**config.mk**
```make
export PLATFORM = asap7
export DESIGN_NAME = fft_job_arbiter_flat
export DESIGN_NICKNAME = d
export VERILOG_FILES = /design/src/rtl/fft_job_arbiter_if.sv /design/src/rtl/fft_job_arbiter.sv /design/src/flat_wrapper.sv
export SDC_FILE = /design/constraint.sdc
export NUM_CORES = 1
export LEC_CHECK = 0
export BUFFER_PORTS_ARGS = -buffer_cell BUFx2_ASAP7_75t_R
export CAP_MARGIN = 30
export CORE_AREA = 1 1 18.8 19
export CORNER = BC
export CTS_CLUSTER_SIZE = 24
export DETAILED_ROUTE_END_ITERATION = 8
export DIE_AREA = 0 0 19.8 20
export GPL_TIMING_DRIVEN = 0
export MAX_ROUTING_LAYER = M5
export PLACE_DENSITY_LB_ADDON = 0.25
export SETUP_SLACK_MARGIN = 15.0
export SYNTH_ARGS = -nofsm -noshare
export SYNTH_HDL_FRONTEND = slang
export SYNTH_SLANG_ARGS = --single-unit
```
**constraint.sdc**
```tcl
# times in ps, capacitances in fF
create_clock -name clk_250M -period 360 [get_ports clk_250M]
set_input_delay 72 -clock clk_250M [delete_from_list [all_inputs] [get_ports clk_250M]]
set_output_delay 72 -clock clk_250M [all_outputs]
set_load 5 [all_outputs]
```
**src/rtl/fft_job_arbiter_if.sv**
```systemverilog
// Port-A, engine and interrupt signals between the FFT frame-BRAM arbiter and its neighbours.
// master: arbiter side. slave: host bridge / engine / BRAM side.
interface fft_job_arbiter_if #(
  parameter int AW = 11,
  parameter int DW = 256
);
  logic          host_start;
  logic          host_ifft;
  logic [1:0]    host_mode;
  logic          host_en;
  logic          host_we;
  logic [AW-1:0] host_addr;
  logic [DW-1:0] host_din;
  logic [AW-1:0] eng_addr;
  logic          eng_busy;
  logic          bram_ena;
  logic          bram_wea;
  logic [AW-1:0] bram_addra;
  logic [DW-1:0] bram_dina;
  logic          pc_select;
  logic          eng_init;
  logic          eng_ifft;
  logic [1:0]    eng_mode;
  logic          usr_irq_req;
  logic          usr_irq_ack;
  logic          host_err;
  logic          wdog_timeout;
  logic [15:0]   job_cnt;

  modport master (
    input  host_start, host_ifft, host_mode, host_en, host_we, host_addr, host_din,
           eng_addr, eng_busy, usr_irq_ack,
    output bram_ena, bram_wea, bram_addra, bram_dina, pc_select, eng_init,
           eng_ifft, eng_mode, usr_irq_req, host_err, wdog_timeout, job_cnt
  );

  modport slave (
    output host_start, host_ifft, host_mode, host_en, host_we, host_addr, host_din,
           eng_addr, eng_busy, usr_irq_ack,
    input  bram_ena, bram_wea, bram_addra, bram_dina, pc_select, eng_init,
           eng_ifft, eng_mode, usr_irq_req, host_err, wdog_timeout, job_cnt
  );
endinterface

```
**src/rtl/fft_job_arbiter.sv**
```systemverilog
// Frame-BRAM owner arbiter: runs one FFT job per host doorbell and raises the MSI on completion.
// Optional run watchdog is enabled by defining ARB_WATCHDOG_EN.
//
// state | meaning
// IDLE  | host owns the BRAM, waiting for a doorbell
// ARM   | engine owns the BRAM, one settling cycle before the start pulse
// START | eng_init pulse
// RUN   | waiting for the engine busy pulse to rise and fall
// IRQ   | host owns the BRAM again, interrupt held until acknowledged
module fft_job_arbiter #(
  parameter int AW = 11,
  parameter int DW = 256
`ifdef ARB_WATCHDOG_EN
  , parameter int unsigned WDOG_CYC = 65536
`endif
) (
  input logic               clk_250M,
  input logic               rst,
  fft_job_arbiter_if.master bus
);

  typedef enum logic [2:0] {S_IDLE, S_ARM, S_START, S_RUN, S_IRQ} state_t;

  state_t      state_q, state_d;
  logic        pc_select_q, pc_select_d;
  logic        eng_init_q, eng_init_d;
  logic        usr_irq_req_q, usr_irq_req_d;
  logic        eng_ifft_q, eng_ifft_d;
  logic [1:0]  eng_mode_q, eng_mode_d;
  logic        host_err_q, host_err_d;
  logic        seen_busy_q, seen_busy_d;
  logic [15:0] job_cnt_q, job_cnt_d;
  logic        wdog_timeout_q, wdog_timeout_d;
`ifdef ARB_WATCHDOG_EN
  localparam logic [16:0] WDOG_LIM = 17'(WDOG_CYC);
  logic [16:0] wdog_cnt_q, wdog_cnt_d;
`endif

  always_ff @(posedge clk_250M) begin
    if (rst) begin
      state_q        <= S_IDLE;
      pc_select_q    <= 1'b1;
      eng_init_q     <= 1'b0;
      usr_irq_req_q  <= 1'b0;
      eng_ifft_q     <= 1'b0;
      eng_mode_q     <= 2'd0;
      host_err_q     <= 1'b0;
      seen_busy_q    <= 1'b0;
      job_cnt_q      <= 16'd0;
      wdog_timeout_q <= 1'b0;
`ifdef ARB_WATCHDOG_EN
      wdog_cnt_q     <= 17'd0;
`endif
    end else begin
      state_q        <= state_d;
      pc_select_q    <= pc_select_d;
      eng_init_q     <= eng_init_d;
      usr_irq_req_q  <= usr_irq_req_d;
      eng_ifft_q     <= eng_ifft_d;
      eng_mode_q     <= eng_mode_d;
      host_err_q     <= host_err_d;
      seen_busy_q    <= seen_busy_d;
      job_cnt_q      <= job_cnt_d;
      wdog_timeout_q <= wdog_timeout_d;
`ifdef ARB_WATCHDOG_EN
      wdog_cnt_q     <= wdog_cnt_d;
`endif
    end
  end

  always_comb begin
    state_d        = state_q;
    eng_ifft_d     = eng_ifft_q;
    eng_mode_d     = eng_mode_q;
    host_err_d     = host_err_q;
    seen_busy_d    = seen_busy_q;
    job_cnt_d      = job_cnt_q;
    wdog_timeout_d = wdog_timeout_q;
`ifdef ARB_WATCHDOG_EN
    wdog_cnt_d     = wdog_cnt_q;
`endif

    unique case (state_q)
      S_IDLE: begin
        if (bus.host_start) begin
          eng_ifft_d = bus.host_ifft;
          eng_mode_d = bus.host_mode;
          state_d    = S_ARM;
        end
      end
      S_ARM:   state_d = S_START;
      S_START: begin
        seen_busy_d = 1'b0;
`ifdef ARB_WATCHDOG_EN
        wdog_cnt_d  = 17'd0;
`endif
        state_d     = S_RUN;
      end
      S_RUN: begin
        if (bus.eng_busy) seen_busy_d = 1'b1;
        if (seen_busy_q && !bus.eng_busy) begin
          job_cnt_d = job_cnt_q + 16'd1;
          state_d   = S_IRQ;
        end
`ifdef ARB_WATCHDOG_EN
        else begin
          wdog_cnt_d = wdog_cnt_q + 17'd1;
          if (wdog_cnt_d == WDOG_LIM) begin
            wdog_timeout_d = 1'b1;
            state_d        = S_IRQ;
          end
        end
`endif
      end
      S_IRQ: begin
        if (bus.usr_irq_ack) state_d = S_IDLE;
      end
      default: state_d = S_IDLE;
    endcase

    // Doorbells outside IDLE and host accesses while the engine owns port A are dropped.
    if (bus.host_start && (state_q != S_IDLE)) host_err_d = 1'b1;
    if (bus.host_en && !pc_select_q)           host_err_d = 1'b1;

    pc_select_d   = (state_d == S_IDLE) || (state_d == S_IRQ);
    eng_init_d    = (state_d == S_START);
    usr_irq_req_d = (state_d == S_IRQ);
  end

  always_comb begin
    if (pc_select_q) begin
      bus.bram_ena   = bus.host_en;
      bus.bram_wea   = bus.host_en & bus.host_we;
      bus.bram_addra = bus.host_addr;
      bus.bram_dina  = bus.host_din;
    end else begin
      bus.bram_ena   = 1'b1;
      bus.bram_wea   = 1'b0;
      bus.bram_addra = bus.eng_addr;
      bus.bram_dina  = '0;
    end
  end

  assign bus.pc_select    = pc_select_q;
  assign bus.eng_init     = eng_init_q;
  assign bus.usr_irq_req  = usr_irq_req_q;
  assign bus.eng_ifft     = eng_ifft_q;
  assign bus.eng_mode     = eng_mode_q;
  assign bus.host_err     = host_err_q;
  assign bus.job_cnt      = job_cnt_q;
`ifdef ARB_WATCHDOG_EN
  assign bus.wdog_timeout = wdog_timeout_q;
`else
  assign bus.wdog_timeout = 1'b0;
`endif

endmodule

```
**src/flat_wrapper.sv**
```systemverilog
// flat-port wrapper written by rule: the top's interface ports become plain ports
module fft_job_arbiter_flat 
#(
  parameter int AW = 11,
  parameter int DW = 256

)
  (clk_250M, rst, bus_host_start, bus_host_ifft, bus_host_mode, bus_host_en, bus_host_we, bus_host_addr, bus_host_din, bus_eng_addr, bus_eng_busy, bus_usr_irq_ack, bus_bram_ena, bus_bram_wea, bus_bram_addra, bus_bram_dina, bus_pc_select, bus_eng_init, bus_eng_ifft, bus_eng_mode, bus_usr_irq_req, bus_host_err, bus_wdog_timeout, bus_job_cnt);
  fft_job_arbiter_if #(.AW(AW), .DW(DW)) bus_i ();
  input logic clk_250M;
  input logic rst;
  input wire logic [$bits(bus_i.host_start)-1:0] bus_host_start;
  input wire logic [$bits(bus_i.host_ifft)-1:0] bus_host_ifft;
  input wire logic [$bits(bus_i.host_mode)-1:0] bus_host_mode;
  input wire logic [$bits(bus_i.host_en)-1:0] bus_host_en;
  input wire logic [$bits(bus_i.host_we)-1:0] bus_host_we;
  input wire logic [$bits(bus_i.host_addr)-1:0] bus_host_addr;
  input wire logic [$bits(bus_i.host_din)-1:0] bus_host_din;
  input wire logic [$bits(bus_i.eng_addr)-1:0] bus_eng_addr;
  input wire logic [$bits(bus_i.eng_busy)-1:0] bus_eng_busy;
  input wire logic [$bits(bus_i.usr_irq_ack)-1:0] bus_usr_irq_ack;
  output wire logic [$bits(bus_i.bram_ena)-1:0] bus_bram_ena;
  output wire logic [$bits(bus_i.bram_wea)-1:0] bus_bram_wea;
  output wire logic [$bits(bus_i.bram_addra)-1:0] bus_bram_addra;
  output wire logic [$bits(bus_i.bram_dina)-1:0] bus_bram_dina;
  output wire logic [$bits(bus_i.pc_select)-1:0] bus_pc_select;
  output wire logic [$bits(bus_i.eng_init)-1:0] bus_eng_init;
  output wire logic [$bits(bus_i.eng_ifft)-1:0] bus_eng_ifft;
  output wire logic [$bits(bus_i.eng_mode)-1:0] bus_eng_mode;
  output wire logic [$bits(bus_i.usr_irq_req)-1:0] bus_usr_irq_req;
  output wire logic [$bits(bus_i.host_err)-1:0] bus_host_err;
  output wire logic [$bits(bus_i.wdog_timeout)-1:0] bus_wdog_timeout;
  output wire logic [$bits(bus_i.job_cnt)-1:0] bus_job_cnt;
  assign bus_i.host_start = bus_host_start;
  assign bus_i.host_ifft = bus_host_ifft;
  assign bus_i.host_mode = bus_host_mode;
  assign bus_i.host_en = bus_host_en;
  assign bus_i.host_we = bus_host_we;
  assign bus_i.host_addr = bus_host_addr;
  assign bus_i.host_din = bus_host_din;
  assign bus_i.eng_addr = bus_eng_addr;
  assign bus_i.eng_busy = bus_eng_busy;
  assign bus_i.usr_irq_ack = bus_usr_irq_ack;
  assign bus_bram_ena = bus_i.bram_ena;
  assign bus_bram_wea = bus_i.bram_wea;
  assign bus_bram_addra = bus_i.bram_addra;
  assign bus_bram_dina = bus_i.bram_dina;
  assign bus_pc_select = bus_i.pc_select;
  assign bus_eng_init = bus_i.eng_init;
  assign bus_eng_ifft = bus_i.eng_ifft;
  assign bus_eng_mode = bus_i.eng_mode;
  assign bus_usr_irq_req = bus_i.usr_irq_req;
  assign bus_host_err = bus_i.host_err;
  assign bus_wdog_timeout = bus_i.wdog_timeout;
  assign bus_job_cnt = bus_i.job_cnt;
  fft_job_arbiter #(.AW(AW), .DW(DW)) u_core (.clk_250M(clk_250M), .rst(rst), .bus(bus_i));
endmodule
```
==> results of run 1 <==
-- cells by family (layout without fill, tap and decap cells) --
| logic type | count (synthesis) | in the layout | share of synthesized area [%] |
|---|---|---|---|
| AOI/OAI and AO/OA | 36 | 36 | 8.76 |
| other | 1 | 1 | 0.0977 |
| and+or+nand+nor | 322 | 322 | 64.0 |
| xor gates and xnor gates | 5 | 5 | 1.82 |
| DFF | 26 | 26 | 16.9 |
| buffers and inverters | 60 | 642 | 8.34 |
-- final cells by class --
type	count	area, um2
inverters	25	1.11
tie cells	1	0.0437
plain buffers	35	2.62
multi-input cells	363	33.4
fillers	1668	225
repair buffers	578	42.1
flip-flops and latches	26	7.58
clock inverters	1	0.0729
well taps	132	3.85
clock buffers	3	0.306
-- synth_stat cells --
cell type / number
BUFx2: 34
AOI221x1: 1
XNOR2x1: 1
OA21x2: 2
BUFx6f: 1
OR3x1: 12
AOI21x1: 4
OR2x4: 1
INVx2: 1
AND2x2: 273
OAI21x1: 10
NAND2x1: 5
AND4x2: 1
OA31x2: 1
NOR2x1: 2
OA211x2: 3
TIELOx1: 1
DFFHQNx1: 26
OR3x4: 2
XNOR2x2: 4
NOR3x1: 1
AO21x1: 15
AND3x1: 8
OR4x1: 4
OR4x2: 3
AND3x2: 3
OR5x1: 3
OR2x2: 4
INVx1: 24
-- worst max-delay path: stages, from the launching register on --
cell and delay, ps:
DFFHQNx1 50, INVx1 27, BUFx2 34, BUFx2 29, AND2x2 20, BUFx2 19
-- metal layers --
metal	vias to the layer above	global-route usage, %	part of all wire [%]
M2	2996	19.5	31
M7	-	-	0
M1	2543	-	-
M3	737	15.7	34
M4	420	6.92	16
M6	0	-	0
M5	0	12.1	19
-- power by group through the flow --
stage	Clock [mW]	Sequential [mW]	Combinational, mW
5_1_grt	0.0604	0.117	0.534
2_1_floorplan	0	0.120	0.315
3_3_place_gp	0	0.121	0.521
6_report	0.0569	0.116	0.516
3_5_place_dp	0	0.121	0.520
4_1_cts	0.0578	0.116	0.521
-- through the flow --
stage	hold WS (ps)	cell area [um2]	worst slack (ps)
final	41.8	91.1	61.5
after global routing	43.1	91.1	47.0
after detailed placement	41.1	90.7	102
after global placement	41.0	90.7	102
after floorplan	39.0	44.8	150
after CTS	41.8	91.1	55.0
-- worst paths after layout --
path | depth (start not counted) | endpoint
max | 5 | bus_bram_dina[245]
min | 1 | u_core.seen_busy_q
max reg2reg | 5 | u_core.bus.job_cnt[15]
min reg2reg | 1 | u_core.seen_busy_q
-- registers in the layout (all words and copies together), names as in the netlist --
signal and flops:
u_core.bus.host_err 1, u_core.bus.job_cnt 16, u_core.bus.eng_ifft 1, u_core.bus.eng_init 1, u_core.seen_busy_q 1, u_core.bus.pc_select 1, u_core.state_q 3, u_core.bus.eng_mode 2
==> flow_metrics.env, run 1 <==
export IMPL_run_status="finished clean"
export IMPL_netlist_area_um2=44.8
export IMPL_gr_usage_all_layers_pct=13.9
export IMPL_total_negative_setup_slacks_ps=0
export IMPL_gp_congestion=0.716
export IMPL_final_min_clock_period_ps=299
export IMPL_m2_length_mm=1.15
export IMPL_ctsRootBufferMaster="BUFx4"
export IMPL_synth_top_cell_by_area="AND2x2"
export IMPL_power_share_switching_pct=46.6
export IMPL_io_pin_count=581
export IMPL_finalHoldViolations=0
export IMPL_finish_utilization_pct=28.8
export IMPL_p_comb_share_pct=74.9
export IMPL_grt_first_pass_wirelength_mm=4.85
export IMPL_finClkSkew_ps=2.92
export IMPL_floorplan_rows=66
export IMPL_drt_iter0_drcs=46
export IMPL_syn_avg_cell_area_um2=0.0995
export IMPL_critPathLaunchType="flop"
export IMPL_area_growth_syn_to_layout_pct=104
export IMPL_irDropWorstVdd_uv=1800
export IMPL_drt_vias_per_instance=5.75
export IMPL_setup_reg_to_reg_worst_slack_ps=164
export IMPL_synth_top_area_share_pct=53.4
export IMPL_mostFrequentLayoutCell="BUFx2"
export IMPL_cts_max_level=1
export IMPL_p_switching_mw=0.322
export IMPL_critical_path_arrival_ps=227
export IMPL_worst_ep_required_time_ps=288
export IMPL_routed_wl_mm=3.71
export IMPL_initial_cell_density_of_the_core_pct=14.1
export IMPL_final_min_period_over_clock_period_pct=82.9
export IMPL_dieArea_um2=396
export IMPL_setup_viol=0
export IMPL_cts_buffers_inserted=3
export IMPL_number_of_register_bits_inferred_by_synthesis=26
export IMPL_tritoncts_clock_tree="done"
export IMPL_drcViolationCount=0
export IMPL_yosysSeqAreaShare_pct=16.9
export IMPL_worst_slew_pin_slew_ps=46.8
export IMPL_final_antenna_net_count=0
export IMPL_ctsLongestPathBuffers=2
export IMPL_layout_cells_non_filler=1164
export IMPL_detailedRoute_firstPassIterationCount=3
export IMPL_layout_nets=1321
export IMPL_coreArea_um2=317
export IMPL_dp_hpwl_mm=3.47
export IMPL_fmax_mhz=3350
export IMPL_layout_drive_gt1_share_pct=88.7
export IMPL_power_density_nw_per_um2=7570
export IMPL_drv_slew=0
export IMPL_endpoint_class_of_the_critical_path="output port"
export IMPL_clockPowerShare_pct=8.3
export IMPL_synthTopCellsByArea="AND2x2 (53%), DFFHQNx1 (17%), BUFx2 (5.5%)"
export IMPL_p_total_mw=0.690
export IMPL_grt_remaining_overflow=0
export IMPL_static_leak_nw=64.8
export IMPL_critPathKind="flop to output port"
export IMPL_post_cts_resized=0
export IMPL_maxSlewHeadroom_pct=85.4
export IMPL_post_cts_hold_buffer_count=0
export IMPL_synth_nets=738
export IMPL_power_share_sequential_pct=16.9
export IMPL_antenna_cells=0
export IMPL_fp_dieW_um=19.8
export IMPL_grt_max_degree=16
export IMPL_wl_m4_um=584
export IMPL_critPathMaxFanout=10
export IMPL_cap_violations=0
export IMPL_clock_input_transition_at_the_sequential_cells_of_the_worst_setup_and_hold_paths_ps=21
export IMPL_cts_sinks=26
export IMPL_vias=6696
export IMPL_hp_start="u_core.seen_busy_q"
export IMPL_clk_latency_ps=42
export IMPL_worst_setup_path_startpoint="u_core.bus.pc_select"
export IMPL_hp_class="flop to flop"
export IMPL_synth_lib_cells_used_distinct=29
export IMPL_syn_inst_count=450
export IMPL_grt_setup_unrepaired="no"
export IMPL_routed_wire_length_per_instance_um=3.18
export IMPL_postCtsSetupBuffers=0
export IMPL_dp_cells=1160
export IMPL_mostFrequentLayoutCells="BUFx2 (612), AND2x2 (273), DFFHQNx1 (26)"
export IMPL_port_buffers=578
export IMPL_die_height_um=20
export IMPL_route_m3_wl_mm=1.25
export IMPL_via_count_of_the_first_global_routing_pass=6324
export IMPL_r2r_start="u_core.state_q[0]"
export IMPL_synth_warning_count=1
export IMPL_cellInternalPower_mw=0.368
(Power assumes the default switching activity.)
==> run 2, diff against run 1 <==
- ABC_AREA: default -> 1
- clock period: 360 -> 290 ps (I/O delays scaled with it)
==> run 2 against run 1 <==
Net effect: final cell count increased by 4.1%; synthesized cell count increased by 11%; worst setup slack got worse by 37 ps; global-route usage increased by 1.3 points; combinational power increased by 74%; via count increased by 1.2%; critical path type unchanged; highest routed layer unchanged.
==> flow_metrics.env, run 2 <==
export IMPL_drcViolationCount=0
export IMPL_worst_slew_pin_slew_ps=49.5
export IMPL_final_critical_path_setup_slack_ps=24.9
export IMPL_async_flop_share_pct=0
export IMPL_crit_path_max_incr_delay_ps=55
export IMPL_ctsLongestPathBuffers=2
export IMPL_antenna_cells=0
export IMPL_hp_start="rst"
export IMPL_placement_setup_worst_slack_ps=40.8
export IMPL_min_to="u_core.state_q[2]"
export IMPL_hp_class="primary input to flop"
export IMPL_finClkSkew_ps=2.36
export IMPL_drt_iter0_drcs=21
export IMPL_final_min_clock_period_ps=265
export IMPL_initial_cell_density_of_the_core_pct=15.4
export IMPL_coreArea_um2=317
export IMPL_run_status="finished clean"
export IMPL_dp_hpwl_mm=3.81
export IMPL_dpl_cell_area_um2=94.8
export IMPL_cts_buffers_inserted=3
export IMPL_grt_first_pass_wirelength_mm=5.22
export IMPL_routed_wl_mm=4.01
export IMPL_critical_path_top_cell_by_count="BUFx2"
export IMPL_number_of_register_bits_inferred_by_synthesis=26
export IMPL_synth_top_area_share_pct=48.4
export IMPL_clk_latency_ps=41
export IMPL_power_density_nw_per_um2=11700
export IMPL_cts_sinks=26
export IMPL_grt_remaining_overflow=0
export IMPL_syn_inst_count=499
export IMPL_final_min_period_over_clock_period_pct=91.4
export IMPL_fp_dieW_um=19.8
export IMPL_syn_avg_cell_area_um2=0.0978
export IMPL_routed_wire_length_per_instance_um=3.31
export IMPL_via_count_of_the_first_global_routing_pass=6716
export IMPL_setup_viol=0
export IMPL_drv_slew=0
export IMPL_grt_m2_usage_pct=22.9
export IMPL_largest_register_ffs=16
export IMPL_grt_busiest_layer="M2"
export IMPL_cap_violations=0
export IMPL_r2r_start="u_core.state_q[2]"
export IMPL_worstPathCellList="INVx3, BUFx3, BUFx2, AND2x2, BUFx2"
export IMPL_yosys_cell_count_top_type="AND2x2"
export IMPL_timing_reg2reg_worst_path_depth=8
export IMPL_setup_reg_to_reg_worst_slack_ps=117
export IMPL_drt_vias_per_instance=5.59
export IMPL_yosysSeqAreaShare_pct=15.5
export IMPL_worstPathBufferInverterCount=4
export IMPL_synth_top_cell_by_area="AND2x2"
export IMPL_layout_nets=1370
export IMPL_worstHoldPathCells=2
export IMPL_dieArea_um2=396
export IMPL_synth_warning_count=1
export IMPL_critPathMaxFanout=10
export IMPL_dp_cells=1209
export IMPL_ctsRootBufferMaster="BUFx4"
export IMPL_detailedRoute_firstPassIterationCount=4
export IMPL_post_cts_hold_buffer_count=0
export IMPL_cts_max_level=1
export IMPL_stdcell_area_um2=95.2
export IMPL_die_height_um=20
export IMPL_layout_cells_non_filler=1212
export IMPL_synth_nets=787
export IMPL_fmax_mhz=3770
export IMPL_critPathLaunchType="flop"
export IMPL_static_leak_nw=66.1
export IMPL_grt_m3_usage_pct=15.2
export IMPL_postSynth_topFlopCell="DFFHQNx1"
export IMPL_critPathKind="flop to output port"
export IMPL_postCtsSetupBuffers=0
export IMPL_worst_ep_required_time_ps=232
export IMPL_worst_path_dominant_cell_family="buffers and inverters"
export IMPL_gp_congestion=0.672
export IMPL_finish_utilization_pct=30.1
export IMPL_synthTopCellsByArea="AND2x2 (48%), DFFHQNx1 (16%), NAND2x1 (5.4%)"
export IMPL_area_growth_syn_to_layout_pct=95.1
export IMPL_gr_usage_all_layers_pct=15.2
export IMPL_endpoint_class_of_the_critical_path="output port"
export IMPL_grt_setup_unrepaired="no"
export IMPL_synth_lib_cells_used_distinct=26
export IMPL_mostFrequentLayoutCells="BUFx2 (607), AND2x2 (270), INVx1 (32)"
export IMPL_mostFrequentLayoutCell="BUFx2"
export IMPL_irDropWorstVdd_uv=2370
export IMPL_io_pin_count=581
export IMPL_vias=6774
export IMPL_crit_slowest_cell="DFFHQNx2"
export IMPL_netlist_area_um2=48.8
export IMPL_port_buffers=578
export IMPL_clock_input_transition_at_the_sequential_cells_of_the_worst_setup_and_hold_paths_ps=22
export IMPL_finalHoldViolations=0
export IMPL_yosys_top_cells_count="AND2x2 (270), BUFx2 (33), INVx1 (33)"
export IMPL_grt_max_degree=14
export IMPL_timing_rr_end="u_core.bus.job_cnt[12]"
export IMPL_maxSlewHeadroom_pct=84.5
export IMPL_final_antenna_net_count=0
export IMPL_critical_path_arrival_ps=207
export IMPL_tritoncts_clock_tree="done"
export IMPL_layout_drive_gt1_share_pct=84.7
export IMPL_floorplan_rows=66
export IMPL_total_negative_setup_slacks_ps=0
export IMPL_globalRoutem4Util_pct=13.9
## run 2: power by group
part	switching, mW	internal, mW	total (mW)	leakage, nW
Sequential	0.00473	0.142	0.146	4.27
Clock	0.0437	0.0253	0.0689	0.228
Combinational	0.506	0.391	0.897	61.6
## run 2: how the worst max path moves through the flow
stage                               from                  to  slack, ps  depth (start not counted)
finish              u_core.bus.pc_select  bus_bram_dina[178]         25                          5
floorplan           u_core.bus.pc_select  bus_bram_dina[236]         97                          4
global placement    u_core.bus.pc_select  bus_bram_dina[242]         40                          5
CTS                 u_core.bus.pc_select   bus_bram_dina[95]         15                          5
global route        u_core.bus.pc_select  bus_bram_dina[180]         16                          5
detailed placement  u_core.bus.pc_select  bus_bram_dina[242]         41                          5
## run 2: final cells by class
class	count	area, um2
fillers	1769	221
repair buffers	578	42.1
multi-input cells	401	36.8
flip-flops and latches	26	7.60
well taps	132	3.85
plain buffers	35	2.70
inverters	36	1.72
clock buffers	3	0.306
tie cells	1	0.0437
## run 2: kinds of logic (layout without fill, tap and decap cells)
logic type             after synthesis  count (layout)  share of synthesized area, %
AOI/OAI and AO/OA                   50              50                          10.9
other                                1               1                        0.0897
buffers and inverters               71             652                          8.88
and+or+nand+nor                    351             351                          64.6
DFF                                 26              26                          15.5
## run 2: stage by stage
| step | hold WS (ps) | power (mW) |
|---|---|---|
| 5_1_grt | 30.1 | 1.15 |
| 3_5_place_dp | 43.5 | 1.05 |
| 4_1_cts | 29.5 | 1.12 |
| 3_3_place_gp | 43.3 | 1.05 |
| 6_report | 28.6 | 1.11 |
| 2_1_floorplan | 41.5 | 0.720 |
## run 2: what timing repair did
item,CTS,global route
cloned,0,0
gates resized for setup,4,3
endpoints found under the setup margin,210,113
## run 2: routing by layer
| metal | up-vias | routed length [um] |
|---|---|---|
| M7 | - | 0 |
| M6 | 0 | 0 |
| M5 | 0 | 458 |
| M4 | 321 | 998 |
| M3 | 747 | 1190 |
| M2 | 3050 | 1360 |
| M1 | 2656 | - |
==> run 3, diff against run 2 <==
==> constraint.sdc (replaced) <==
# times in ps, capacitances in fF
create_clock -name clk_250M -period 290 [get_ports clk_250M]
set_input_delay 14.5 -clock clk_250M [delete_from_list [all_inputs] [get_ports clk_250M]]
set_output_delay 14.5 -clock clk_250M [all_outputs]
set_load 5 [all_outputs]
==> run 3 against run 2 <==
Net effect: utilization is 0.060 points higher; fmax grew 6.9%; global-route usage about the same; non-clock buffer count is 4 higher.
==> flow_metrics.env, run 3 (synthesis results as in run 2) <==
export IMPL_run_status="finished clean"
export IMPL_ctsLongestPathBuffers=2
export IMPL_final_min_period_over_clock_period_pct=85.5
export IMPL_clk_latency_ps=41
export IMPL_hp_start="bus_usr_irq_ack"
export IMPL_critPathKind="flop to output port"
export IMPL_mostFrequentLayoutCells="BUFx2 (615), AND2x2 (270), INVx1 (33)"
export IMPL_drcViolationCount=0
export IMPL_critical_path_arrival_ps=233
export IMPL_finish_utilization_pct=30.1
export IMPL_timing_reg2reg_worst_path_depth=8
export IMPL_finClkSkew_ps=2.40
export IMPL_grt_first_pass_wirelength_mm=5.23
export IMPL_r2r_start="u_core.state_q[2]"
export IMPL_detailedRoute_firstPassIterationCount=4
export IMPL_postCtsSetupBuffers=0
export IMPL_layout_drive_gt1_share_pct=84.6
export IMPL_cts_buffers_inserted=3
export IMPL_static_leak_nw=66.1
export IMPL_finalHoldViolations=0
export IMPL_io_pin_count=581
export IMPL_setup_viol=0
export IMPL_gr_usage_all_layers_pct=15.2
export IMPL_dieArea_um2=396
export IMPL_tritoncts_clock_tree="done"
export IMPL_fillCellCount=1774
export IMPL_fp_dieW_um=19.8
export IMPL_placement_setup_worst_slack_ps=84.3
export IMPL_area_growth_syn_to_layout_pct=95.5
export IMPL_setup_reg_to_reg_worst_slack_ps=117
export IMPL_dp_hpwl_mm=3.81
export IMPL_grt_max_degree=14
export IMPL_timing_rr_end="u_core.bus.job_cnt[12]"
export IMPL_min_to="u_core.state_q[2]"
export IMPL_irDropWorstVdd_uv=2010
export IMPL_final_min_clock_period_ps=248
export IMPL_ctsRootBufferMaster="BUFx4"
export IMPL_worst_ep_required_time_ps=276
export IMPL_worstPathCellList="INVx1, BUFx2, BUFx2, AND2x2, BUFx2"
export IMPL_fmax_mhz=4030
export IMPL_cap_violations=0
export IMPL_vias=6783
export IMPL_endpoint_class_of_the_critical_path="output port"
export IMPL_area_sequential_um2=7.58
export IMPL_grt_remaining_overflow=0
export IMPL_total_negative_setup_slacks_ps=0
export IMPL_worst_slew_pin_slew_ps=51.9
export IMPL_route_m3_wl_mm=1.19
export IMPL_maxSlewHeadroom_pct=83.8
export IMPL_cts_sinks=26
export IMPL_drt_iter0_drcs=32
export IMPL_final_critical_path_setup_slack_ps=42.0
export IMPL_port_buffers=578
export IMPL_mostFrequentLayoutCell="BUFx2"
export IMPL_m2_length_mm=1.36
export IMPL_antenna_cells=0
export IMPL_hp_class="primary input to flop"
export IMPL_largest_register_ffs=16
export IMPL_via_count_of_the_first_global_routing_pass=6732
export IMPL_wl_m4_um=996
export IMPL_crit_slowest_cell="DFFHQNx1"
export IMPL_grt_setup_unrepaired="no"
export IMPL_clock_input_transition_at_the_sequential_cells_of_the_worst_setup_and_hold_paths_ps=22
export IMPL_multi_input_comb_area_um2=36.8
export IMPL_holdWs_ps=1.90
export IMPL_initial_cell_density_of_the_core_pct=15.4
export IMPL_layout_nets=1374
export IMPL_routed_wire_length_per_instance_um=3.30
export IMPL_cts_max_level=1
export IMPL_floorplan_rows=66
export IMPL_gp_congestion=0.672
export IMPL_worstHoldPathCells=4
export IMPL_final_antenna_net_count=0
export IMPL_critPathMaxFanout=10
export IMPL_critical_path_top_cell_by_count="BUFx2"
export IMPL_drt_vias_per_instance=5.58
export IMPL_power_density_nw_per_um2=11600
export IMPL_routed_wl_mm=4.01
export IMPL_critPathLaunchType="flop"
export IMPL_die_height_um=20
export IMPL_coreArea_um2=317
export IMPL_crit_path_max_incr_delay_ps=52
export IMPL_drv_slew=0
-- run 3: power by group --
group	internal [mW]	total, mW	leakage [nW]	switching (mW)
Clock	0.0253	0.0688	0.228	0.0435
Combinational	0.390	0.896	61.6	0.507
Sequential	0.141	0.146	4.24	0.00434
Total	0.556	1.11	66.1	0.555
-- run 3: worst max-delay path, delay by kind of cell, from the launching register on --
family                 cells  cell delay [ps]
buffers and inverters      4              113
DFF                        1               52
and+or+nand+nor            1               22
-- run 3: how the worst max path moves through the flow --
stage / startpoint / endpoint / slack [ps] / depth (start not counted)
after floorplan: u_core.state_q[2] / u_core.bus.job_cnt[10] / 121 / 8
final: u_core.bus.pc_select / bus_bram_dina[242] / 42 / 5
after detailed placement: u_core.bus.pc_select / bus_bram_dina[242] / 84 / 5
after global routing: u_core.bus.pc_select / bus_bram_dina[242] / 29 / 5
after CTS: u_core.bus.pc_select / bus_bram_dina[242] / 37 / 5
after global placement: u_core.bus.pc_select / bus_bram_dina[242] / 83 / 5
-- run 3: area by class of cell --
| cell class | count | area share [%] |
|---|---|---|
| Buffer | 35 | 2.77 |
| Clock buffer | 3 | 0.321 |
| Inverter | 36 | 1.77 |
| Multi-Input combinational cell | 401 | 38.6 |
| Sequential cell | 26 | 7.95 |
| Tap cell | 132 | 4.04 |
| Tie cell | 1 | 0.0459 |
| Timing Repair Buffer | 582 | 44.5 |
-- run 3: stage by stage --
| step | total power [mW] | cell area, um2 | std cells |
|---|---|---|---|
| after floorplan | 0.720 | 48.8 | 499 |
| after global placement | 1.05 | 94.8 | 1209 |
| after detailed placement | 1.05 | 94.8 | 1209 |
| after CTS | 1.12 | 95.4 | 1216 |
| after global routing | 1.15 | 95.4 | 1216 |
| final | 1.11 | 95.4 | 1216 |
-- run 3: layer usage --
layer | vias up | global-route usage (%) | share of wire, %
M6 | 0 | - | 0
M7 | - | - | 0
M4 | 323 | 13.9 | 25
M5 | 0 | 7.67 | 11
M1 | 2664 | - | -
M3 | 739 | 15.3 | 30
M2 | 3057 | 23.0 | 34
-- run 3: timing repair --
item                      CTS  global route
resized for setup           0             0
hold buffers                4             0
hold endpoints to repair    7             0
